[src/rtl/wb_stage.sv]
// ---------------------------------------------------------------------------
// wb_stage - write-back stage (consumer side of the MEM/WB register).
// Selects write-back data and destination, owns the 8x16 register file,
// exposes two combinational read ports, a sticky halt flag and a saturating
// retired-instruction counter.
// Optional build macro: WB_BYPASS_EN - read ports forward the same-cycle
// write-back result; when undefined they return stored contents only.
// ---------------------------------------------------------------------------
module wb_stage #(
    parameter int DATA_W  = 16,
    parameter int NREG    = 8,
    parameter int RADDR_W = 3
) (
    input  logic               clk,
    input  logic               rst,
    input  logic [15:0]        instruction_i,
    input  logic [DATA_W-1:0]  data_read_i,
    input  logic [DATA_W-1:0]  address_i,
    input  logic [DATA_W-1:0]  pc_plus2_i,
    input  logic [RADDR_W-1:0] RD_i,
    input  logic [RADDR_W-1:0] RS_i,
    input  logic [1:0]         Dst_reg_i,
    input  logic [2:0]         write_sel_i,
    input  logic               Reg_write_i,
    input  logic               Mem_reg_i,
    input  logic               halt_i,
    input  logic [RADDR_W-1:0] rd_addr_a,
    input  logic [RADDR_W-1:0] rd_addr_b,
    output logic [DATA_W-1:0]  rd_data_a,
    output logic [DATA_W-1:0]  rd_data_b,
    output logic               wb_en_o,
    output logic [RADDR_W-1:0] wb_reg_o,
    output logic [DATA_W-1:0]  wb_data_o,
    output logic               halted_o,
    output logic [15:0]        retire_cnt_o
);

    localparam logic [15:0] NOP_INSTR = 16'h0800;

    logic [DATA_W-1:0]  r_regs [NREG];
    logic               r_halted;
    logic [15:0]        r_retire_cnt;

    logic [RADDR_W-1:0] w_wb_reg;
    logic [DATA_W-1:0]  w_wb_data;
    logic               w_sel_ok;
    logic               w_wb_en;

    // Destination register select.
    always_comb begin
        w_wb_reg = RD_i;
        case (Dst_reg_i)
            2'd0:    w_wb_reg = RD_i;
            2'd1:    w_wb_reg = RS_i;
            2'd2:    w_wb_reg = instruction_i[8 +: RADDR_W];
            default: w_wb_reg = {RADDR_W{1'b1}};   // link register
        endcase
    end

    // Write-data source select; SLBI reads the destination's pre-write value.
    always_comb begin
        // NOTE: default assignment first so no path leaves w_wb_data unassigned, which would infer a latch.
        w_wb_data = '0;
        if (Mem_reg_i) begin
            w_wb_data = data_read_i;
        end else begin
            case (write_sel_i)
                3'd0:    w_wb_data = address_i;
                3'd1:    w_wb_data = data_read_i;
                3'd2:    w_wb_data = pc_plus2_i;
                3'd3:    w_wb_data = {{(DATA_W-8){instruction_i[7]}}, instruction_i[7:0]};
                3'd4:    w_wb_data = {r_regs[w_wb_reg][DATA_W-9:0], instruction_i[7:0]};
                default: w_wb_data = '0;
            endcase
        end
    end

    // Selects 5..7 are reserved and never write unless memory data is chosen.
    assign w_sel_ok  = (write_sel_i < 3'd5) | Mem_reg_i;
    assign w_wb_en   = rst & Reg_write_i & ~halt_i & ~r_halted & w_sel_ok;

    assign wb_en_o   = w_wb_en;
    assign wb_reg_o  = w_wb_reg;
    assign wb_data_o = w_wb_data;

    // Register file write port; R0 is an ordinary register.
    always_ff @(posedge clk or negedge rst) begin
        if (!rst) begin
            // NOTE: the architectural file must read zero after reset, so every entry is reset (this keeps it out of RAM macros).
            for (int i = 0; i < NREG; i++) begin
                r_regs[i] <= '0;
            end
        end else if (w_wb_en) begin
            // NOTE: non-blocking so same-edge readers (SLBI, counters) see pre-edge values.
            r_regs[w_wb_reg] <= w_wb_data;
        end
    end

    // Sticky halt flag and saturating retire counter, frozen once halted.
    always_ff @(posedge clk or negedge rst) begin
        if (!rst) begin
            r_halted     <= 1'b0;
            r_retire_cnt <= '0;
        end else begin
            if (!r_halted && instruction_i != NOP_INSTR && r_retire_cnt != 16'hFFFF) begin
                r_retire_cnt <= r_retire_cnt + 16'd1;
            end
            if (halt_i) begin
                r_halted <= 1'b1;
            end
        end
    end

    assign halted_o     = r_halted;
    assign retire_cnt_o = r_retire_cnt;

`ifdef WB_BYPASS_EN
    // Same-cycle forwarding of the write-back result to decode.
    assign rd_data_a = (w_wb_en && w_wb_reg == rd_addr_a) ? w_wb_data : r_regs[rd_addr_a];
    assign rd_data_b = (w_wb_en && w_wb_reg == rd_addr_b) ? w_wb_data : r_regs[rd_addr_b];
`else
    // Stored contents only; a write becomes visible one cycle later.
    assign rd_data_a = r_regs[rd_addr_a];
    assign rd_data_b = r_regs[rd_addr_b];
`endif

endmodule

[config.mk]
export PLATFORM = ihp-sg13g2
export DESIGN_NAME = wb_stage
export DESIGN_NICKNAME = d
export VERILOG_FILES = /design/src/rtl/wb_stage.sv
export SDC_FILE = /design/constraint.sdc
export NUM_CORES = 1
export LEC_CHECK = 0
export ABC_AREA = 1
export BUFFER_PORTS_ARGS = -buffer_cell sg13g2_buf_2
export CELL_PAD_IN_SITES_DETAIL_PLACEMENT = 0
export CELL_PAD_IN_SITES_GLOBAL_PLACEMENT = 1
export CORE_ASPECT_RATIO = 1.4
export CORE_UTILIZATION = 40
export DETAILED_ROUTE_END_ITERATION = 12
export GPL_ROUTABILITY_DRIVEN = 0
export GPL_TIMING_DRIVEN = 1
export MAX_ROUTING_LAYER = Metal4
export PLACE_DENSITY = 0.89
export SETUP_SLACK_MARGIN = 0.5
export SLEW_MARGIN = 20
export SYNTH_ARGS = -nofsm -noshare
export SYNTH_HDL_FRONTEND = slang
export SYNTH_SLANG_ARGS = --single-unit
[constraint.sdc]
create_clock -name clk -period 1.55 [get_ports clk]
set_input_delay 0.155 -clock clk [delete_from_list [all_inputs] [get_ports clk]]
set_output_delay 0.155 -clock clk [all_outputs]
set_load 0.05 [all_outputs]
==> results.yml, run 1 <==
clock_network:
  clkTransAtPathRegs_ns: 0.03
  htreeDepth: 5
  clock_sinks: 145
  cts_inserted_buffers: 49
  cts_tree: "done"
  clk_latency_ns: 0.38
  clockBufferDepth: 3
  cts_root_buf: "buf_8"
critical_path:
  critPathMaxStageDelay_ns: 0.16
  start_kind: "input port"
  crit_path_max_fanout: 8
  crit_path_cell_trace: "buf_16 > o21ai_1 > nand3_1 > buf_8 > inv_8 > nand2_2 > buf_1 > buf_1 > buf_1 > buf_1 > buf_1 > buf_1 > buf_1 > buf_1 > buf_1 > buf_1 > buf_2 > nor2_2 > buf_8 > buf_1 > nand3_1 > nand2_1"
  crit_slowest_cell: "buf_8"
  cp_top_family: "buffers and inverters"
  cp.required_ns: 1.80
  crit_buf_inv: 16
  cp-end-kind: "flop"
  path_class: "input port to flop"
  critPathMostFrequentCell: "buf_1"
  cp.arrival_ns: 1.97
route:
  wl_per_cell_um: 31.5
  dr.pass1.iters: 5
  antenna_left: 0
  vias: 12074
  vias_per_cell: 6.65
  drt-total-wl_um: 57300
  drt_iter0_markers: 1205
  drcViolationCount: 0
final_layout:
  final_common_cell: "buf_1"
  mostFrequentLayoutCells: "buf_1, nand2_1, buf_2"
  fin_nets: 1890
  drive_gt1_share_pct: 38.4
  fin_util_pct: 62.2
  syn_to_final_growth_pct: 53.3
  n_antenna_cell: 0
  finish.instance_area_um2: 26200
sta:
  fin_crit_ns: 1.71
  drv_fanout: 1
  report.final.slew_viol_count: 0
  tightest_slew_ns: 0.298
  finalClockSkew_ns: 0.0114
  hold_violations: 0
  fin_ws_ns: -0.164
  setup_violations: 58
  relSlewSlack_pct: 88.1
  fmax_mhz: 583
  grt_setup_unrepaired: "true"
  whs_ns: 0.145
  finalCritPeriodShare_pct: 111
power:
  leakage_nw: 1270
  switchingPower_mw: 2.37
  vdd_drop_max_v: 0.00875
  power_frac_seq_pct: 44.3
  pwr-share-clk_pct: 41.1
  p_int_mw: 8.73
  power_density_nw_per_um2: 424
  p_sw_share_pct: 21.4
  p_comb_share_pct: 14.6
global_routing:
  grt_max_degree: 17
  grt_pass1_wl_um: 81900
  antenna_found_initial: 0
  grt-ovfl-total: 0
  grtUsageTotal_pct: 17.2
  first_global_vias: 10951
place:
  dpl.hpwl_um: 39000
  dp_worst_setup_slack_ns: -0.183
  post_dp_cell_area_um2: 20400
  io_buffers: 154
status:
  violations: "fanout limit, setup timing"
  status: "finished, violations left"
die:
  tap_cells: 0
  rows: 64
  die_x_um: 210
  start_util_pct: 40.6
  die_y_um: 280
  die_area_um2: 58700
  core_area_um2: 42200
  ios: 155
logic_synthesis:
  ys_seq_area_share_pct: 41.5
  synth_cell_types: 25
  yosys_register_bits: 145
  syn_area_um2: 17100
  avgSynthCellArea_um2: 12.9
  syn-instance-count: 1322
  ys.flop_type: "dfrbpq_1"
  ys_warn_count: 1
  synth_nets: 1408
worst_hold_path:
  hold_class: "input port to asynchronous set/reset pin"
job:
  max_cap_violations: 0
-- cell type report --
type	instances	area [um^2]
flip-flops and latches	145	7220
repair buffers	540	7260
clock buffers	49	1500
clock inverters	15	81.6
inverters	117	1000
fillers	2046	15900
multi-input cells	951	9140
-- cell families (layout without fill, tap and decap cells) --
kind of cell              after synthesis  in the layout  synth area share [%]
DFF                                   145            145                  41.5
and+or+nand+nor                       557            557                  26.4
muxes                                  25             25                  2.65
AOI/OAI and AO/OA                     362            362                  20.1
xor gates and xnor gates                7              7                 0.594
buffers and inverters                 226            721                  8.72
-- per-layer routing --
layer	GRT usage [%]	vias up	wire length (um)
Metal4	1.93	0	7090
Metal3	15.9	906	20900
Metal2	34.1	5642	29300
Metal1	-	5526	-
Metal5	-	-	0
-- state kept, by name, summed over array words and instances (netlist names) --
name	cells
r_regs	128
retire_cnt_o	16
halted_o	1
-- power by group through the flow --
stage | combinational, mW | sequential, mW | clock (mW)
2_1_floorplan | 0.701 | 4.95 | 0
3_3_place_gp | 1.14 | 4.95 | 0
3_5_place_dp | 1.15 | 4.95 | 0
4_1_cts | 1.45 | 4.92 | 4.53
5_1_grt | 1.72 | 4.92 | 4.74
6_report | 1.63 | 4.92 | 4.56
-- through the flow --
stage	instances	setup TNS, ns	power, mW
after CTS	1775	-0.0997	10.9
after detailed placement	1606	-7.26	6.10
final	1817	-5.78	11.1
after global routing	1817	-12.23	11.4
after floorplan	1322	-1.79	5.66
after global placement	1606	-4.57	6.09
-- repair_timing --
| action | in CTS | in global routing |
|---|---|---|
| hold buffers | 1 | 0 |
| resized for setup | 361 | 160 |
| setup buffers | 104 | 42 |
| endpoints found under the hold margin | 1 | 0 |
| setup endpoints to repair | 194 | 196 |
| pin swaps | 122 | 122 |
-- worst register-to-register path, stage by stage, from the launching register on --
cell and delay (ns):
dfrbpq_1 0.18, inv_2 0.06, o21ai_1 0.18, nor2_2 0.08
nor2_2 0.08, nand2_2 0.08, buf_8 0.09, nand2b_1 0.05
buf_1 0.07, buf_1 0.06, buf_1 0.06, buf_1 0.07
buf_1 0.06, buf_2 0.08, buf_8 0.08, nand3_1 0.07
nand2_1 0.06
-- synth_stat cells (4+ instances only) --
master      n  area share [%]
xnor2_1     4            0.34
nand2b_1   41             2.2
nand2_2    22             1.4
a21oi_1   127             6.7
nor2b_1     8            0.42
nor4_1      5            0.32
dfrbpq_1  145              42
buf_2      14            0.74
and2_1     13            0.69
buf_1      91             3.9
nand4_1     7            0.45
a22oi_1    87             5.5
nor2_1     33             1.4
mux2_1     25             2.7
o21ai_1   148             7.9
inv_1     117             3.7
nand3_1   104             5.5
nor3_1      4            0.21
nand2_1   315              13
-- final timing paths --
kind | from | end | slack, ns | cells past startpoint
worst min-delay path | rst | r_regs[98] | 0.15 | 2
worst max-delay path | instruction_i[10] | r_regs[72] | -0.16 | 22
max in group asynchronous | rst | r_regs[25] | 0.57 | 5
min in group clk | data_read_i[3] | r_regs[51] | 0.23 | 6
worst max register to register | r_regs[32] | r_regs[88] | 0.01 | 16
worst min register to register | r_regs[107] | r_regs[107] | 0.29 | 2
Note: power is estimated with default switching activity, not from simulation.
==> inputs of run 2 (changes only) <==
Settings changed: REMOVE_ABC_BUFFERS set to 1.
==> run 2 against run 1 <==
Against the previous run:
- the flow still finishes with violations (fanout limit, setup timing)
- total power grew 0.75%
- largest cell class unchanged
- maximum frequency is essentially flat
- critical path depth is the same
- non-clock buffer count grew 61
- largest power group unchanged
- die area is the same
- hold slack gained 0.038 ns
- wire length grew 15%
- design area grew 4.2%
==> results.yml, run 2 (synthesis results as in run 1) <==
sta:
  report.final.slew_viol_count: 0
  tns_ns: -2.12
  hold_violations: 0
  drv_fanout: 1
  finalCritPeriodShare_pct: 111
  relSlewSlack_pct: 88.5
  tightest_slew_ns: 0.289
  grt_setup_unrepaired: "true"
  setup_violations: 25
  fin_ws_ns: -0.166
  fmax_mhz: 583
  finalClockSkew_ns: 0.0204
  whs_ns: 0.184
  fin_crit_ns: 1.72
route:
  vias: 13151
  drt_iter0_markers: 1562
  drcViolationCount: 0
  dr.pass1.iters: 5
  drt-total-wl_um: 66100
  vias_per_cell: 7.00
  wl_per_cell_um: 35.2
  antenna_left: 0
critical_path:
  rr_startpoint: "r_regs[82]"
  cp.arrival_ns: 1.97
  crit_path_cell_trace: "buf_16 > buf_1 > nand3_1 > nand3_1 > buf_4 > inv_2 > nor2_2 > buf_2 > buf_2 > a21oi_2 > nand3_1 > nand3_1 > nand2b_1 > buf_1 > buf_1 > buf_1 > buf_1 > buf_1 > buf_2 > buf_8 > nand3_1 > nand2_1"
  cp-end-kind: "flop"
  crit_slowest_cell: "nand3_1"
  path_class: "input port to flop"
  critPathMostFrequentCell: "buf_1"
  cp.required_ns: 1.80
  start_kind: "input port"
  r2r_cells: 15
  critPathMaxStageDelay_ns: 0.17
  startpoint: "Dst_reg_i[0]"
  crit_path_max_fanout: 8
clock_network:
  htreeDepth: 5
  clk_latency_ns: 0.39
  cts_inserted_buffers: 49
  clkTransAtPathRegs_ns: 0.03
  clock_sinks: 145
  clockBufferDepth: 3
  cts_tree: "done"
  cts_root_buf: "buf_8"
final_layout:
  finalNonFillerCells: 1878
  n_fill_cell: 1880
  register_area_um2: 7240
  n_antenna_cell: 0
  final_common_cell: "buf_1"
  fin_nets: 1951
  drive_gt1_share_pct: 40.0
  syn_to_final_growth_pct: 59.7
  finish.instance_area_um2: 27300
  multi_input_area_um2: 9150
  mostFrequentLayoutCells: "buf_1, nand2_1, buf_2"
  largest_register_ffs: 128
  max_flop_register: "r_regs"
  fin_util_pct: 64.8
die:
  ios: 155
  die_x_um: 210
  die_y_um: 280
  die_area_um2: 58700
  core_area_um2: 42200
  start_util_pct: 40.6
  tap_cells: 0
  rows: 64
global_routing:
  grtUsageTotal_pct: 17.7
  first_global_vias: 11296
  grt_max_degree: 17
  antenna_found_initial: 0
  grt_pass1_wl_um: 84200
  grt-ovfl-total: 0
worst_hold_path:
  min_from: "data_read_i[5]"
  hold_class: "input port to flop"
  min_path_cells: 5
power:
  leakage_nw: 1250
  power.total_mw: 11.2
  power_density_nw_per_um2: 410
  vdd_drop_max_v: 0.00798
place:
  post_dp_cell_area_um2: 20200
  dp.cells: 1628
  dpl.hpwl_um: 40200
  io_buffers: 154
  dp_worst_setup_slack_ns: -0.215
job:
  max_cap_violations: 0
status:
  status: "finished, violations left"
  violations: "fanout limit, setup timing"
==> run 2: path summary, 6_finish.rpt <==
kind / slack (ns) / endpoint
min in group asynchronous: 0.39 / r_regs[93]
min: 0.18 / r_regs[85]
max reg2reg: -0.04 / r_regs[10]
min reg2reg: 0.29 / r_regs[59]
max in group asynchronous: 0.54 / r_regs[2]
max: -0.17 / r_regs[10]
==> run 2: cell type report <==
type / count / area share, %
flip-flops and latches: 145 / 26.5
inverters: 117 / 3.47
clock inverters: 15 / 0.299
clock buffers: 49 / 5.51
repair buffers: 601 / 30.7
multi-input cells: 951 / 33.5
==> run 2: repair_timing <==
item                                    4_1_cts  5_1_grt
hold buffers                                  1        0
cloned                                        0        0
setup buffers                               122       63
pin swaps                                   124      164
endpoints found under the setup margin      194      198
hold endpoints to repair                      1        0
resized for setup                           446      250
==> run 2: routing by layer <==
layer	vias up	wire length (um)	part of all wire [%]	global-route usage (%)
Metal1	5660	-	-	-
Metal2	6090	30200	46	33.6
Metal3	1401	23700	36	16.8
Metal4	0	12200	18	3.14
Metal5	-	0	0	-
==> run 2: critical path, delay by kind of cell <==
kind | cells | cell delay, ns
buf+inv | 13 | 0.99
compound gates | 1 | 0.06
simple gates | 8 | 0.73
==> run 2: report_power, final <==
| group | switching (mW) | internal [mW] | total, mW |
|---|---|---|---|
| Clock | 1.51 | 3.09 | 4.60 |
| Combinational | 0.940 | 0.725 | 1.66 |
| Sequential | 0 | 4.92 | 4.92 |
==> inputs of run 3 (changes only) <==
Settings changed: ABC_AREA 1 to not set, CORE_UTILIZATION 40 to 44, PLACE_DENSITY 0.89 to 0.9, RECOVER_POWER set to 25.
==> run 3 against run 2 <==
Against the previous run:
- the flow finishes with violations (fanout limit)
- hold slack gained 0.076 ns
- first-iteration DRC count is 54% lower
- cell count is 33% lower
- count of clock-buffer cells in the layout did not move
- combinational power decreased by 12%
- critical path type is now input port to primary output
- critical endpoint is now wb_data_o[11]
==> results.yml, run 3 <==
power:
  switchingPower_mw: 2.15
  leakage_nw: 1140
  vdd_drop_max_v: 0.0118
  power_density_nw_per_um2: 462
  power.total_mw: 11.2
  power_frac_seq_pct: 46.3
  p_sw_share_pct: 19.2
  p_int_mw: 9.00
  p_comb_share_pct: 13.1
  pwr-share-clk_pct: 40.6
die:
  ios: 155
  die_x_um: 201
  die_y_um: 267
  start_util_pct: 44.4
  core_area_um2: 38200
  tap_cells: 0
  die_area_um2: 53700
  rows: 61
logic_synthesis:
  yosysTopAreaCell: "dfrbpq_1"
  yosys_register_bits: 145
  synth_comb_area_leader: "multiplexers"
  yosys.area_share.simple_pct: 9.27
  yosysMostFrequentCell: "mux2_1"
  ys_warn_count: 1
  ys_seq_area_share_pct: 41.9
  yosysTopAreaCellShare_pct: 41.9
  syn_area_um2: 17000
  muxShareOfSynthArea_pct: 35.1
  synth_cell_types: 32
  ys.flop_type: "dfrbpq_1"
  synthTopCellsByArea: "dfrbpq_1, mux2_1, mux4_1"
  yosys-top-cells-count: "mux2_1, dfrbpq_1, mux4_1, nor2_1, inv_1"
  syn-instance-count: 804
  avgSynthCellArea_um2: 21.1
  synth_compound_area_share_pct: 5.74
  synth_xor_area_share_pct: 1.20
sta:
  fmax_mhz: 667
  drv_fanout: 1
  tightest_slew_ns: 0.357
  hold_violations: 0
  fin_crit_ns: 1.50
  grt_setup_unrepaired: "true"
  relSlewSlack_pct: 85.8
  finalCritPeriodShare_pct: 96.7
  setup_violations: 0
  finalClockSkew_ns: 0.00960
  report.final.slew_viol_count: 0
critical_path:
  crit_path_max_fanout: 8
  crit_slowest_cell: "a221oi_1"
  critPathMaxStageDelay_ns: 0.20
  r2r_cells: 10
  cp.arrival_ns: 1.34
  cp-end-kind: "primary output"
  r2r_slack_ns: 0.16
  crit_path_cell_trace: "buf_16 > mux2_1 > mux2_1 > buf_8 > buf_16 > mux2_1 > a221oi_1 > a21o_2 > buf_8"
  rr_startpoint: "r_regs[39]"
  reg2reg_to: "r_regs[63]"
  crit_buf_inv: 4
  path_class: "input port to primary output"
  critPathMostFrequentCell: "mux2_1"
  cp.required_ns: 1.39
  start_kind: "input port"
  cp_top_family: "multiplexers"
place:
  dp.cells: 1048
  io_buffers: 154
  dpl.hpwl_um: 32100
final_layout:
  finalNonFillerCells: 1250
  fin_nets: 1323
  max_flop_register: "r_regs"
  n_antenna_cell: 0
  mostFrequentLayoutCells: "buf_1, mux2_1, buf_8"
  drive_gt1_share_pct: 40.1
  largest_register_ffs: 128
  final_common_cell: "buf_1"
  syn_to_final_growth_pct: 42.4
job:
  max_cap_violations: 0
worst_hold_path:
  min_from: "data_read_i[11]"
  hold_path_end: "r_regs[11]"
  hold_class: "input port to flop"
  min_path_cells: 5
global_routing:
  grt-ovfl-total: 0
  grtUsageTotal_pct: 15.3
  grtUsagemetal2_pct: 29.6
  grt_use_metal3_pct: 15.4
  antenna_found_initial: 0
  use_metal4_pct: 1.07
  grt_max_degree: 17
  first_global_vias: 8482
  grt.busiest_layer: "Metal2"
  grt_pass1_wl_um: 67300
clock_network:
  clk_latency_ns: 0.37
  clock_sinks: 145
  cts_tree: "done"
  cts_inserted_buffers: 49
  clkTransAtPathRegs_ns: 0.03
  clockBufferDepth: 3
  cts_root_buf: "buf_8"
  htreeDepth: 5
route:
  drt_iter0_markers: 712
  vias_per_cell: 6.88
  vias: 8603
  dr.pass1.iters: 5
  antenna_left: 0
  wl_per_cell_um: 37.6
  drt-total-wl_um: 47000
  drcViolationCount: 0
status:
  violations: "fanout limit"
  status: "finished, violations left"
==> run 3: worst max-delay path by stage <==
stage                         from       endpoint  slack, ns  cells after the start
CTS                     r_regs[39]  wb_data_o[15]       0.07                      6
global placement    write_sel_i[1]   wb_data_o[9]      -0.04                     10
detailed placement    Dst_reg_i[0]     r_regs[79]      -0.07                     10
global route          Dst_reg_i[0]  wb_data_o[11]      0.002                      9
finish                Dst_reg_i[0]  wb_data_o[11]       0.05                      9
floorplan             Dst_reg_i[0]     r_regs[41]      -0.64                      6
==> run 3: power groups by stage <==
stage	logic (mW)	clock network, mW	registers (mW)
2_1_floorplan	0.575	0	5.19
3_3_place_gp	1.15	0	5.18
3_5_place_dp	1.16	0	5.18
4_1_cts	1.38	4.51	5.16
5_1_grt	1.53	4.72	5.16
6_report	1.46	4.53	5.16
==> run 3: metal layers <==
metal / vias to the layer above / wire, um
Metal1: 4015 / -
Metal5: - / 0
Metal2: 4169 / 25500
Metal4: 0 / 3550
Metal3: 419 / 17900
==> run 3: what timing repair did <==
action,in CTS,in global routing
setup buffers,97,40
setup endpoints to repair,194,204
gates resized for setup,340,64
pin swaps,53,51
hold endpoints to repair,1,0
hold buffers,1,0
==> run 3: area by class of cell <==
type,instances,area [um^2]
Sequential cell,145,7290
Inverter,41,225
Timing Repair Buffer,466,6110
Clock buffer,49,1500
Fill cell,1694,14000
Clock inverter,15,81.6
Multi-Input combinational cell,534,8940
==> run 3: tightest hold or removal path: cells and delay by family <==
| family | cells | cell delay, ns |
|---|---|---|
| AND/OR/NAND/NOR | 3 | 0.28 |
| buffers and inverters | 1 | 0.07 |
| AO/OA/AOI/OAI | 1 | 0.06 |
==> run 3: per-stage QoR <==
step / hold WS (ns) / cell area, um^2 / setup WS [ns] / TNS, ns / util, %
after floorplan: 0.252 / 16000 / -0.639 / -63.16 / -
after global placement: 0.280 / 19200 / -0.0424 / -0.369 / 50.4
after detailed placement: 0.288 / 19200 / -0.0730 / -2.95 / 50.4
after CTS: 0.245 / 23400 / 0.0723 / 0 / 61.4
after global routing: 0.237 / 24100 / 0.00214 / 0 / 63.2
final: 0.260 / 24100 / 0.0516 / 0 / 63.2
==> run 3: cell families (layout without fill, tap and decap cells) <==
group | Yosys count | count (layout)
simple gates | 175 | 175
mux | 254 | 254
compound gates | 91 | 91
buf+inv | 125 | 571
flops | 145 | 145
xor+xnor | 14 | 14
